===== src/rtl/axi4_lite_pkg.sv =====
// Shared constants, FSM state types and slicing helpers for the AXI4-Lite address router.
package axi4_lite_pkg;

  localparam logic [1:0] RESP_OKAY   = 2'b00;
  localparam logic [1:0] RESP_DECERR = 2'b11;

  typedef enum logic [1:0] {W_IDLE, W_ADDR, W_DATA, W_RESP} w_state_t;
  typedef enum logic [1:0] {R_IDLE, R_ADDR, R_DATA} r_state_t;

  // A single-slave build still needs a 1-bit select to keep the ports legal.
  function automatic int sel_width(input int n);
    return (n > 1) ? $clog2(n) : 1;
  endfunction

  function automatic int slice_lsb(input int idx, input int width);
    return idx * width;
  endfunction

endpackage


===== src/rtl/axi4_lite_addr_decode.sv =====
// Combinational base/mask address decoder; the lowest matching slave index wins.
module axi4_lite_addr_decode
  import axi4_lite_pkg::*;
#(
  parameter int                              SLAVE_NUM       = 4,
  parameter int                              ADDR_WIDTH      = 32,
  parameter logic [SLAVE_NUM*ADDR_WIDTH-1:0] SLAVE_BASE_ADDR = '0,
  parameter logic [SLAVE_NUM*ADDR_WIDTH-1:0] SLAVE_ADDR_MASK = '0,
  localparam int                             SEL_W           = sel_width(SLAVE_NUM)
) (
  input  logic [ADDR_WIDTH-1:0] addr,
  output logic [SEL_W-1:0]      sel,
  output logic                  miss
);

  logic [SLAVE_NUM-1:0] hit;

  for (genvar i = 0; i < SLAVE_NUM; i++) begin : g_hit
    localparam logic [ADDR_WIDTH-1:0] BASE = SLAVE_BASE_ADDR[slice_lsb(i, ADDR_WIDTH) +: ADDR_WIDTH];
    localparam logic [ADDR_WIDTH-1:0] MASK = SLAVE_ADDR_MASK[slice_lsb(i, ADDR_WIDTH) +: ADDR_WIDTH];
    assign hit[i] = ((addr & MASK) == (BASE & MASK));
  end

  // Scanning from the top down lets lower indices overwrite higher ones on overlap.
  always_comb begin
    sel  = '0;
    miss = 1'b1;
    for (int i = SLAVE_NUM - 1; i >= 0; i--) begin
      if (hit[i]) begin
        sel  = SEL_W'(i);
        miss = 1'b0;
      end
    end
  end

endmodule


===== src/rtl/axi4_lite_addr_router.sv =====
// Single-master to N-slave AXI4-Lite router with independent read/write FSMs and internal DECERR.
module axi4_lite_addr_router
  import axi4_lite_pkg::*;
#(
  parameter int                              SLAVE_NUM       = 4,
  parameter int                              ADDR_WIDTH      = 32,
  parameter int                              DATA_WIDTH      = 32,
  parameter logic [SLAVE_NUM*ADDR_WIDTH-1:0] SLAVE_BASE_ADDR =
    {32'h0000_2000, 32'h0000_1000, 32'h0000_0100, 32'h0000_0000},
  parameter logic [SLAVE_NUM*ADDR_WIDTH-1:0] SLAVE_ADDR_MASK =
    {32'hFFFF_F000, 32'hFFFF_FFFF, 32'hFFFF_FF00, 32'hFFFF_FF00}
) (
  input  logic                            clk,
  input  logic                            rst,
  input  logic [ADDR_WIDTH-1:0]           s_awaddr,
  input  logic                            s_awvalid,
  output logic                            s_awready,
  input  logic [DATA_WIDTH-1:0]           s_wdata,
  input  logic [DATA_WIDTH/8-1:0]         s_wstrb,
  input  logic                            s_wvalid,
  output logic                            s_wready,
  output logic [1:0]                      s_bresp,
  output logic                            s_bvalid,
  input  logic                            s_bready,
  input  logic [ADDR_WIDTH-1:0]           s_araddr,
  input  logic                            s_arvalid,
  output logic                            s_arready,
  output logic [DATA_WIDTH-1:0]           s_rdata,
  output logic [1:0]                      s_rresp,
  output logic                            s_rvalid,
  input  logic                            s_rready,
  output logic [ADDR_WIDTH-1:0]           m_awaddr,
  output logic [DATA_WIDTH-1:0]           m_wdata,
  output logic [DATA_WIDTH/8-1:0]         m_wstrb,
  output logic [ADDR_WIDTH-1:0]           m_araddr,
  output logic [SLAVE_NUM-1:0]            m_awvalid,
  output logic [SLAVE_NUM-1:0]            m_wvalid,
  output logic [SLAVE_NUM-1:0]            m_bready,
  output logic [SLAVE_NUM-1:0]            m_arvalid,
  output logic [SLAVE_NUM-1:0]            m_rready,
  input  logic [SLAVE_NUM-1:0]            m_awready,
  input  logic [SLAVE_NUM-1:0]            m_wready,
  input  logic [SLAVE_NUM-1:0]            m_bvalid,
  input  logic [SLAVE_NUM-1:0]            m_arready,
  input  logic [SLAVE_NUM-1:0]            m_rvalid,
  input  logic [SLAVE_NUM*2-1:0]          m_bresp,
  input  logic [SLAVE_NUM*2-1:0]          m_rresp,
  input  logic [SLAVE_NUM*DATA_WIDTH-1:0] m_rdata
);

  localparam int SEL_W = sel_width(SLAVE_NUM);

  logic [SEL_W-1:0] aw_sel, ar_sel, w_sel, r_sel;
  logic             aw_miss, ar_miss, w_miss, r_miss;
  w_state_t         w_state, w_next;
  r_state_t         r_state, r_next;

  logic [1:0]            bresp_arr [SLAVE_NUM];
  logic [1:0]            rresp_arr [SLAVE_NUM];
  logic [DATA_WIDTH-1:0] rdata_arr [SLAVE_NUM];

  for (genvar i = 0; i < SLAVE_NUM; i++) begin : g_unpack
    assign bresp_arr[i] = m_bresp[slice_lsb(i, 2) +: 2];
    assign rresp_arr[i] = m_rresp[slice_lsb(i, 2) +: 2];
    assign rdata_arr[i] = m_rdata[slice_lsb(i, DATA_WIDTH) +: DATA_WIDTH];
  end

  axi4_lite_addr_decode #(
    .SLAVE_NUM      (SLAVE_NUM),
    .ADDR_WIDTH     (ADDR_WIDTH),
    .SLAVE_BASE_ADDR(SLAVE_BASE_ADDR),
    .SLAVE_ADDR_MASK(SLAVE_ADDR_MASK)
  ) u_aw_decode (
    .addr(s_awaddr),
    .sel (aw_sel),
    .miss(aw_miss)
  );

  axi4_lite_addr_decode #(
    .SLAVE_NUM      (SLAVE_NUM),
    .ADDR_WIDTH     (ADDR_WIDTH),
    .SLAVE_BASE_ADDR(SLAVE_BASE_ADDR),
    .SLAVE_ADDR_MASK(SLAVE_ADDR_MASK)
  ) u_ar_decode (
    .addr(s_araddr),
    .sel (ar_sel),
    .miss(ar_miss)
  );

  assign m_awaddr = s_awaddr;
  assign m_wdata  = s_wdata;
  assign m_wstrb  = s_wstrb;
  assign m_araddr = s_araddr;

  // The selection is captured only while idle, so it stays frozen until the response completes.
  always_ff @(posedge clk or posedge rst) begin
    if (rst) begin
      w_state <= W_IDLE;
      w_sel   <= '0;
      w_miss  <= 1'b0;
    end else begin
      w_state <= w_next;
      if (w_state == W_IDLE && s_awvalid) begin
        w_sel  <= aw_sel;
        w_miss <= aw_miss;
      end
    end
  end

  always_ff @(posedge clk or posedge rst) begin
    if (rst) begin
      r_state <= R_IDLE;
      r_sel   <= '0;
      r_miss  <= 1'b0;
    end else begin
      r_state <= r_next;
      if (r_state == R_IDLE && s_arvalid) begin
        r_sel  <= ar_sel;
        r_miss <= ar_miss;
      end
    end
  end

  always_comb begin
    w_next    = w_state;
    s_awready = 1'b0;
    s_wready  = 1'b0;
    s_bvalid  = 1'b0;
    s_bresp   = RESP_OKAY;
    m_awvalid = '0;
    m_wvalid  = '0;
    m_bready  = '0;
    case (w_state)
      W_IDLE: begin
        if (s_awvalid) w_next = W_ADDR;
      end
      W_ADDR: begin
        if (w_miss) begin
          s_awready = 1'b1;
        end else begin
          m_awvalid[w_sel] = 1'b1;
          s_awready        = m_awready[w_sel];
        end
        if (s_awready) w_next = W_DATA;
      end
      W_DATA: begin
        if (w_miss) begin
          s_wready = 1'b1;
        end else begin
          m_wvalid[w_sel] = s_wvalid;
          s_wready        = m_wready[w_sel];
        end
        if (s_wvalid && s_wready) w_next = W_RESP;
      end
      W_RESP: begin
        if (w_miss) begin
          s_bvalid = 1'b1;
          s_bresp  = RESP_DECERR;
        end else begin
          s_bvalid        = m_bvalid[w_sel];
          s_bresp         = bresp_arr[w_sel];
          m_bready[w_sel] = s_bready;
        end
        if (s_bvalid && s_bready) w_next = W_IDLE;
      end
      default: w_next = W_IDLE;
    endcase
  end

  always_comb begin
    r_next    = r_state;
    s_arready = 1'b0;
    s_rvalid  = 1'b0;
    s_rresp   = RESP_OKAY;
    s_rdata   = '0;
    m_arvalid = '0;
    m_rready  = '0;
    case (r_state)
      R_IDLE: begin
        if (s_arvalid) r_next = R_ADDR;
      end
      R_ADDR: begin
        if (r_miss) begin
          s_arready = 1'b1;
        end else begin
          m_arvalid[r_sel] = 1'b1;
          s_arready        = m_arready[r_sel];
        end
        if (s_arready) r_next = R_DATA;
      end
      R_DATA: begin
        if (r_miss) begin
          s_rvalid = 1'b1;
          s_rresp  = RESP_DECERR;
        end else begin
          s_rvalid        = m_rvalid[r_sel];
          s_rresp         = rresp_arr[r_sel];
          s_rdata         = rdata_arr[r_sel];
          m_rready[r_sel] = s_rready;
        end
        if (s_rvalid && s_rready) r_next = R_IDLE;
      end
      default: r_next = R_IDLE;
    endcase
  end

endmodule


===== config.mk =====
export PLATFORM = asap7
export DESIGN_NAME = axi4_lite_addr_router
export DESIGN_NICKNAME = d
export VERILOG_FILES = /design/src/rtl/axi4_lite_pkg.sv /design/src/rtl/axi4_lite_addr_decode.sv /design/src/rtl/axi4_lite_addr_router.sv
export SDC_FILE = /design/constraint.sdc
export NUM_CORES = 1
export LEC_CHECK = 0
export BUFFER_PORTS_ARGS = -buffer_cell BUFx2_ASAP7_75t_R
export CORE_AREA = 1 1 13.9 14.1
export CORNER = WC
export CTS_CLUSTER_DIAMETER = 5
export DETAILED_ROUTE_END_ITERATION = 6
export DIE_AREA = 0 0 14.9 15.1
export GPL_TIMING_DRIVEN = 1
export PLACE_DENSITY = 0.66
export SETUP_SLACK_MARGIN = 30.0
export SYNTH_ARGS = -nofsm -noshare
export SYNTH_HDL_FRONTEND = slang
export SYNTH_SLANG_ARGS = --single-unit

===== constraint.sdc =====
# times in ps, capacitances in fF
create_clock -name clk -period 695 [get_ports clk]
set_input_delay 139 -clock clk [delete_from_list [all_inputs] [get_ports clk]]
set_output_delay 139 -clock clk [all_outputs]
set_load 5 [all_outputs]

# Word-level counts from Yosys, hierarchy flattened
# Cells that the tools add are included.
# word_totals
inputBits	271
word_cells	127
ff_bits	10
# op_classes
order_cmp	6
n_eq_ne	18
n_bitwise	5
muxes	79
n_reduce_logical	13
# op_table
op	count
32-bit 2-to-1 mux	4
32-bit binary-select mux with 2-bit select	1
32-bit by 13-bit == test with 1-bit output (second input constant)	2
32-bit logical NOT	2
24-bit by 1-bit == test with 1-bit output (second input constant)	2
2-bit 2-to-1 mux	23
20-bit by 2-bit == test with 1-bit output (second input constant)	2
4-bit 2-to-1 mux	10
1-bit 2-to-1 mux	30
2-bit inequality test (second input constant)	7
4-bit bitwise AND	3
1-bit binary-select mux with 2-bit select	5
2-bit binary-select mux with 2-bit select	2
2-bit case mux with 4 select lines	1
1-bit logical AND	7
2-bit == test (second input constant)	3
3-bit greater-or-equal comparator (second input constant)	2
2-bit by 3-bit < comparator with 1-bit output (second input constant)	2
2-bit inverter with 3-bit output	2
2-bit case mux with 3 select lines	1
1-bit demux with 2-bit select	2
2-bit by 1-bit == test with 1-bit output (second input constant)	2
2-bit by 1-bit greater-or-equal comparator with 1-bit output (second input constant)	2
2-bit logical NOT	2
2 further kinds	2

# Logic depth before layout (Yosys ltp)
# Gate-level depths: netlist (run 1).
# logic_depth
ltp_word	7
mapped_depth	7

# Cells and area by module
# From an unflattened synthesis (run 1), not the netlist that was laid out.
# hier_totals
hier_cells	540
area_unflattened_um2	49.951
# modules_own_cells
mod	instances	area_each_um2	cells_each
axi4_lite_addr_router	1	45.737	497
axi4_lite_addr_decode at u_aw_decode	1	2.260	22
axi4_lite_addr_decode at u_ar_decode	1	1.954	21

# Worst setup path after synthesis (run 1)
# OpenSTA, ideal clock, no wires.
# synth_path
path_type	flip-flop to output port
startpoint	reg r_sel[1]
endpoint	out s_rdata[10]
setup_slack_ps	195.5
required_ps	556.0
path_stages_with_launch	8
arrival_ps	360.5
path_buffers	3
path_cell_list	DFFASRHQNx1 BUFx6f BUFx3 AND2x2 AO21x1 OR2x2 OA211x2 BUFx3
# synth_via
elab_chain_cells	6
# synth_lines
element	line	source
start, declared	axi4_lite_addr_router.sv:53	logic [SEL_W-1:0] aw_sel, ar_sel, w_sel, r_sel;
start signal, assigned	axi4_lite_addr_router.sv:118	r_sel <= ar_sel;
2-bit inverter with 3-bit output (implied by the code)	axi4_lite_addr_router.sv:198	s_rdata = rdata_arr[r_sel];
32-bit binary-select mux with 2-bit select	axi4_lite_addr_router.sv:198	
32-bit 2-to-1 mux (implied by the code) (2 in a row)	axi4_lite_addr_router.sv:198	
32-bit 2-to-1 mux	axi4_lite_addr_router.sv:192	if (r_miss) begin
32-bit 2-to-1 mux	axi4_lite_addr_router.sv:178	case (r_state)
end, declared	axi4_lite_addr_router.sv:28	output logic [DATA_WIDTH-1:0] s_rdata,
# Every way passes these cells. The select of a mux whose other input is x is not followed.

# Final worst setup path (run 1)
# layout_path
startpoint	reg r_sel[1]
endpoint	out s_rdata[1]
# Same word-level chain as after synthesis.

==> metrics, run 1 <==
yosys warns 1; die width 14.9 um; dpl cell area 66.3 sq um; RSZ-0062 raised after global routing no; post-synth top area share 19.7%; Initial Util 29.3%; most frequent cell after synthesis BUFx2; vias in the first global route 5187; final wirelength 1810 um; Placer Congestion 0.620; pre-CTS setup slack 120 ps; CP arrival 508 ps; Peak Freq 1.55 GHz; CTS Sinks 10; first-pass GRT wire length 2670 um; largest family of logic cells by synthesized area simple AND/OR/NAND/NOR gates; Layout Skew 0.228 ps; CTS tree built; number of port buffers 359; Worst Path Required 556 ps; WS Path Type flip-flop to output port; Worst Tran Pin Value 171 ps; Diodes inserted 0; final setup vio count 0; DR vias 5437; DR DRC count 0; global route overflow 0; largest net degree at the start of global routing 74; # rows 48; clock-pin transition on the worst setup and hold timing paths 21 ps; Ports 432; Hold Crit Start w_sel[0]; M2 Routed Length 620 um; Worst Hold Depth 1; Adder-Cell Fraction of Synth Area 0%; final hold vios 0; synth top area cells BUFx2 20%, AND2x2 14%, AO21x1 13%; ANT nets after route 0; post-synthesis simple-gate area fraction 33.6%; Top FF cell, synth DFFASRHQNx1; Pre-antenna DRT Iters 4; crit-path max FO 73; FF-to-FF setup slack 277 ps; hold crit path type flip-flop to flip-flop; fraction of layout cells with a size suffix above 1 71.8%; Commonest cells post-synth 132 x BUFx2, 77 x AND2x2, 74 x AO21x1; post-synthesis xor/xnor area fraction 0%; VDD IR max 0.00191 V; Detailed Place HPWL 1540 um; Compound-Gate Fraction of Synth Area 29.7%; WL M4 342 um; Root Buffer BUFx4; static leakage 848 nW; max_slew headroom 46.6%; Syn Area/Cell 0.0918 sq um; Tcrit/Tclk final 93.1%; Startpoint Class flip-flop; run status completed; hold_buf cts 0; max-cap violations 0; Clk Latency, worst-skew pair 67 ps; CTS HTree Levels 1; Vert. Die Dim 15.1 um; Final Max Tran Viols 0; Clock Path Buffers 2; Synth Instances 532; Layout area overhead 36.3%; worst reg-to-reg path cell count 6; routed vias/inst 6.46; WHS Endpoint w_sel[0]; FF-to-FF Start w_sel[1]; Worst setup EP type output port; Setup TNS 0 ps; Iteration-0 DRC Markers 168; total power draw 346 uW; cts bufs inserted 3; Yosys cell types 27; minimum clock period 647 ps; PD cells 5190 nW/um^2; DR WL M3 660 um; GRT Total Usage 9.16%; register area share after synthesis 7.76%; Design Area, Final 66.6 sq um; Wirelength per Cell 2.15 um; post-route setup slack 48.0 ps; core area 167 sq um; asr flop ratio synth 100%; final net count 1019; reg2reg end w_state[1]; Post-Syn Area 48.8 sq um; die footprint 225 sq um; register bit count reported by yosys 10; area leader, netlist BUFx2
-- routing by layer --
| metal | global-route usage [%] | vias to the layer above | share of wire (%) |
|---|---|---|---|
| M1 | - | 2096 | - |
| M2 | 18.8 | 2568 | 34 |
| M3 | 14.9 | 533 | 36 |
| M4 | 6.86 | 196 | 19 |
| M5 | 4.19 | 42 | 8.8 |
| M6 | 1.46 | 2 | 1.5 |
| M7 | 0 | - | 0 |
-- how the worst max path moves through the flow --
stage,start,end,slack (ps),depth (start not counted)
3_3_place_gp,r_sel[1],s_arready,121,7
3_5_place_dp,r_sel[1],s_arready,120,7
4_1_cts,r_sel[1],s_arready,43,7
6_report,r_sel[1],s_rdata[1],48,6
5_1_grt,r_sel[1],s_rresp[0],38,6
2_1_floorplan,r_sel[1],s_rdata[10],196,7
-- flip-flops by register name, summed over array words and instances (netlist names) --
name	count
r_miss	1
r_sel	2
r_state	2
w_miss	1
w_sel	2
w_state	2
-- cell families (layout without fill, tap and decap cells) --
group | Yosys count | count (layout)
compound gates | 142 | 142
buf+inv | 197 | 402
flops | 10 | 10
other cells | 1 | 10
simple gates | 182 | 182
-- metrics by stage --
step / util (%) / hold slack (ps) / cells
global route: 40.0 / 107 / 842
detailed placement: 39.8 / 102 / 839
finish: 40.0 / 98.9 / 842
global placement: 39.8 / 102 / 839
CTS: 40.0 / 102 / 842
floorplan: - / 91.2 / 541
-- where the power goes --
part	total [mW]	internal (mW)	leakage [nW]	switching [mW]
Clock	0.0102	0.00605	4.95	0.00418
Combinational	0.298	0.146	819	0.151
Sequential	0.0376	0.0238	24.2	0.0138
-- area by class of cell --
| cell class | instances | area [sq um] |
|---|---|---|
| fill | 876 | 100 |
| multi-input combinational | 324 | 30.9 |
| tie | 10 | 0.437 |
| timing repair buffer | 365 | 26.8 |
| inverter | 34 | 1.53 |
| tap | 96 | 2.80 |
| sequential | 10 | 3.79 |
| clock buffer | 3 | 0.306 |
-- placed cells by master (no fill, tap or decap), drive strengths merged, types with 3 or more instances in the layout --
| cell | n |
|---|---|
| BUF | 368 |
| AND2 | 77 |
| AO21 | 75 |
| OA211 | 44 |
| OR2 | 37 |
| INV | 34 |
| OR4 | 22 |
| AND3 | 17 |
| NAND2 | 10 |
| DFFASRHQN | 10 |
| TIEHI | 10 |
| OR3 | 8 |
| OA21 | 7 |
| AND4 | 7 |
| OAI21 | 5 |
| NOR2 | 3 |
| AOI21 | 3 |
-- critical path: stages, from the launching register on --
cell and delay, ps:
DFFASRHQNx1 109, BUFx6f 58, AND2x2 65, AO21x1 33, OR2x2 37, OA211x2 54, BUFx2 44
-- what timing repair did --
| item | CTS | global route |
|---|---|---|
| setup buffers | 0 | 0 |
| setup endpoints to repair | 0 | 1 |
| resized for setup | 0 | 1 |
Note: power is estimated with default switching activity, not from simulation.
==> inputs of run 2 (changes only) <==
--- a/config.mk
+++ b/config.mk
@@ -6,14 +6,16 @@
 export NUM_CORES = 1
 export LEC_CHECK = 0
 export BUFFER_PORTS_ARGS = -buffer_cell BUFx2_ASAP7_75t_R
-export CORE_AREA = 1 1 13.9 14.1
+export CORE_AREA = 1 1 13.7 13.9
 export CORNER = WC
 export CTS_CLUSTER_DIAMETER = 5
 export DETAILED_ROUTE_END_ITERATION = 6
-export DIE_AREA = 0 0 14.9 15.1
+export DIE_AREA = 0 0 14.7 14.9
 export GPL_TIMING_DRIVEN = 1
-export PLACE_DENSITY = 0.66
+export PLACE_DENSITY = 0.69
 export SETUP_SLACK_MARGIN = 30.0
 export SYNTH_ARGS = -nofsm -noshare
 export SYNTH_HDL_FRONTEND = slang
+export SYNTH_HIERARCHICAL = 1
+export SYNTH_MINIMUM_KEEP_SIZE = 0
 export SYNTH_SLANG_ARGS = --single-unit
==> metrics, run 2 <==
run status completed; Layout Skew 0.137 ps; post-synth top area share 21.2%; asr flop ratio synth 100%; Yosys cell types 29; minimum clock period 637 ps; Bufs and invs on worst path 2; clock-pin transition on the worst setup and hold timing paths 21 ps; most frequent cell after synthesis BUFx2; final wirelength 1820 um; VDD IR max 0.00159 V; register area share after synthesis 7.59%; Syn Area/Cell 0.0925 sq um; final setup vio count 0; critical path cell sequence BUFx6f > AND2x2 > AO21x1 > AO221x1 > AO21x1 > AND3x1 > BUFx2; CTS Sinks 10; Pre-antenna DRT Iters 4; RSZ-0062 raised after global routing no; CTS tree built; die width 14.7 um; DR DRC count 0; Slowest Stage Delay on Critical Path 109 ps; core area 160 sq um; static leakage 892 nW; Synth Instances 540; most frequent cells in the layout 364 x BUFx2, 80 x AND2x2, 74 x AO21x1; Detailed Place HPWL 1550 um; CP max-delay cell DFFASRHQNx1; vias in the first global route 5390; most frequent CP cell AO21x1; yosys warns 34; synth top area cells BUFx2 21%, AND2x2 14%, AO21x1 13%; Worst Tran Pin Value 143 ps; cts bufs inserted 3; Post-Syn Area 50.0 sq um; final net count 1030; first-pass GRT wire length 2680 um; Diodes inserted 0; Finished Core Util 42.4%; Vert. Die Dim 14.9 um; largest net degree at the start of global routing 76; Worst Path Required 556 ps; leading cell type in the layout, fill and taps excluded BUFx2; ANT nets after route 0; Tcrit/Tclk final 91.7%; GRT Total Usage 9.50%; Placer Congestion 0.620; Worst setup EP type output port; register bit count reported by yosys 10; Peak Freq 1.57 GHz; Clk Latency, worst-skew pair 67 ps; Startpoint Class flip-flop; Setup TNS 0 ps; WS Path Type flip-flop to output port; total power draw 272 uW; DR vias 5494; cell family with the largest share of critical-path delay compound AO/OA/AOI/OAI gates; area leader, netlist BUFx2; max-cap violations 0; Top FF cell, synth DFFASRHQNx1; CP arrival 498 ps; Initial Util 31.2%; fraction of layout cells with a size suffix above 1 72.7%; routed vias/inst 6.46; Clock Path Buffers 2; hold crit path type input port to asynchronous set/reset pin; global route overflow 0; WL M4 353 um; # rows 47; Iteration-0 DRC Markers 141; final hold vios 0; Wirelength per Cell 2.14 um; Ports 432; CTS HTree Levels 1; Root Buffer BUFx4; Commonest cells post-synth 145 x BUFx2, 80 x AND2x2, 74 x AO21x1; Final Max Tran Viols 0; die footprint 219 sq um; number of port buffers 359; max_slew headroom 55.2%; crit-path max FO 75; DR WL M3 704 um; M2 Routed Length 600 um; PD cells 4000 nW/um^2; Layout area overhead 36.0%
run 2: cells by family (layout without fill, tap and decap cells):
group / Yosys count / after routing / share of synthesized area (%)
compound gates: 141 / 141 / 29.1
buf+inv: 194 / 402 / 27.7
flops: 10 / 10 / 7.59
other cells: 1 / 10 / 0.0876
simple gates: 194 / 194 / 35.6
run 2: area by class of cell:
type,count,area [sq um]
fill,908,92.4
multi-input combinational,335,32.3
timing repair buffer,367,26.9
sequential,10,3.79
tap,94,2.74
inverter,32,1.46
tie,10,0.437
clock buffer,3,0.306
run 2: worst paths after layout:
kind	start	to	slack, ps	depth (start not counted)
setup / recovery	r_sel[0]	s_rresp[0]	58	7
hold / removal	rst	w_state[1]	105	2
setup reg to reg	r_sel[0]	r_state[0]	276	6
hold reg to reg	w_miss	w_miss	120	2
max in group asynchronous	rst	r_state[1]	559	2
min in group clk	w_miss	w_miss	120	2
run 2: what timing repair did:
action / in CTS / in global routing
hold buffers: 0 / 0
endpoints found under the setup margin: 0 / 1
setup buffers: 0 / 0
gates resized for setup: 0 / 1
run 2: per-stage QoR:
stage,cells,instance area [sq um],worst slack [ps],hold WS (ps)
after floorplan,549,50.3,190,114
after global placement,848,67.6,123,120
after detailed placement,848,67.6,121,122
after CTS,851,67.9,44.2,107
after global routing,851,68.0,42.8,108
final,851,68.0,57.8,105
run 2: where the power goes:
| part | leakage (nW) | internal, mW | switching (mW) |
|---|---|---|---|
| Sequential | 25.2 | 0.0210 | 0.00737 |
| Combinational | 862 | 0.117 | 0.116 |
| Clock | 4.95 | 0.00605 | 0.00407 |
run 2: per-layer routing:
metal  up-vias  track usage [%]  part of all wire (%)
M7           -                0                     0
M6           4            0.652                  0.44
M5          26             4.85                   8.5
M4         188             6.50                    19
M3         522             16.4                    39
M2        2629             19.0                    33
M1        2125                -                     -
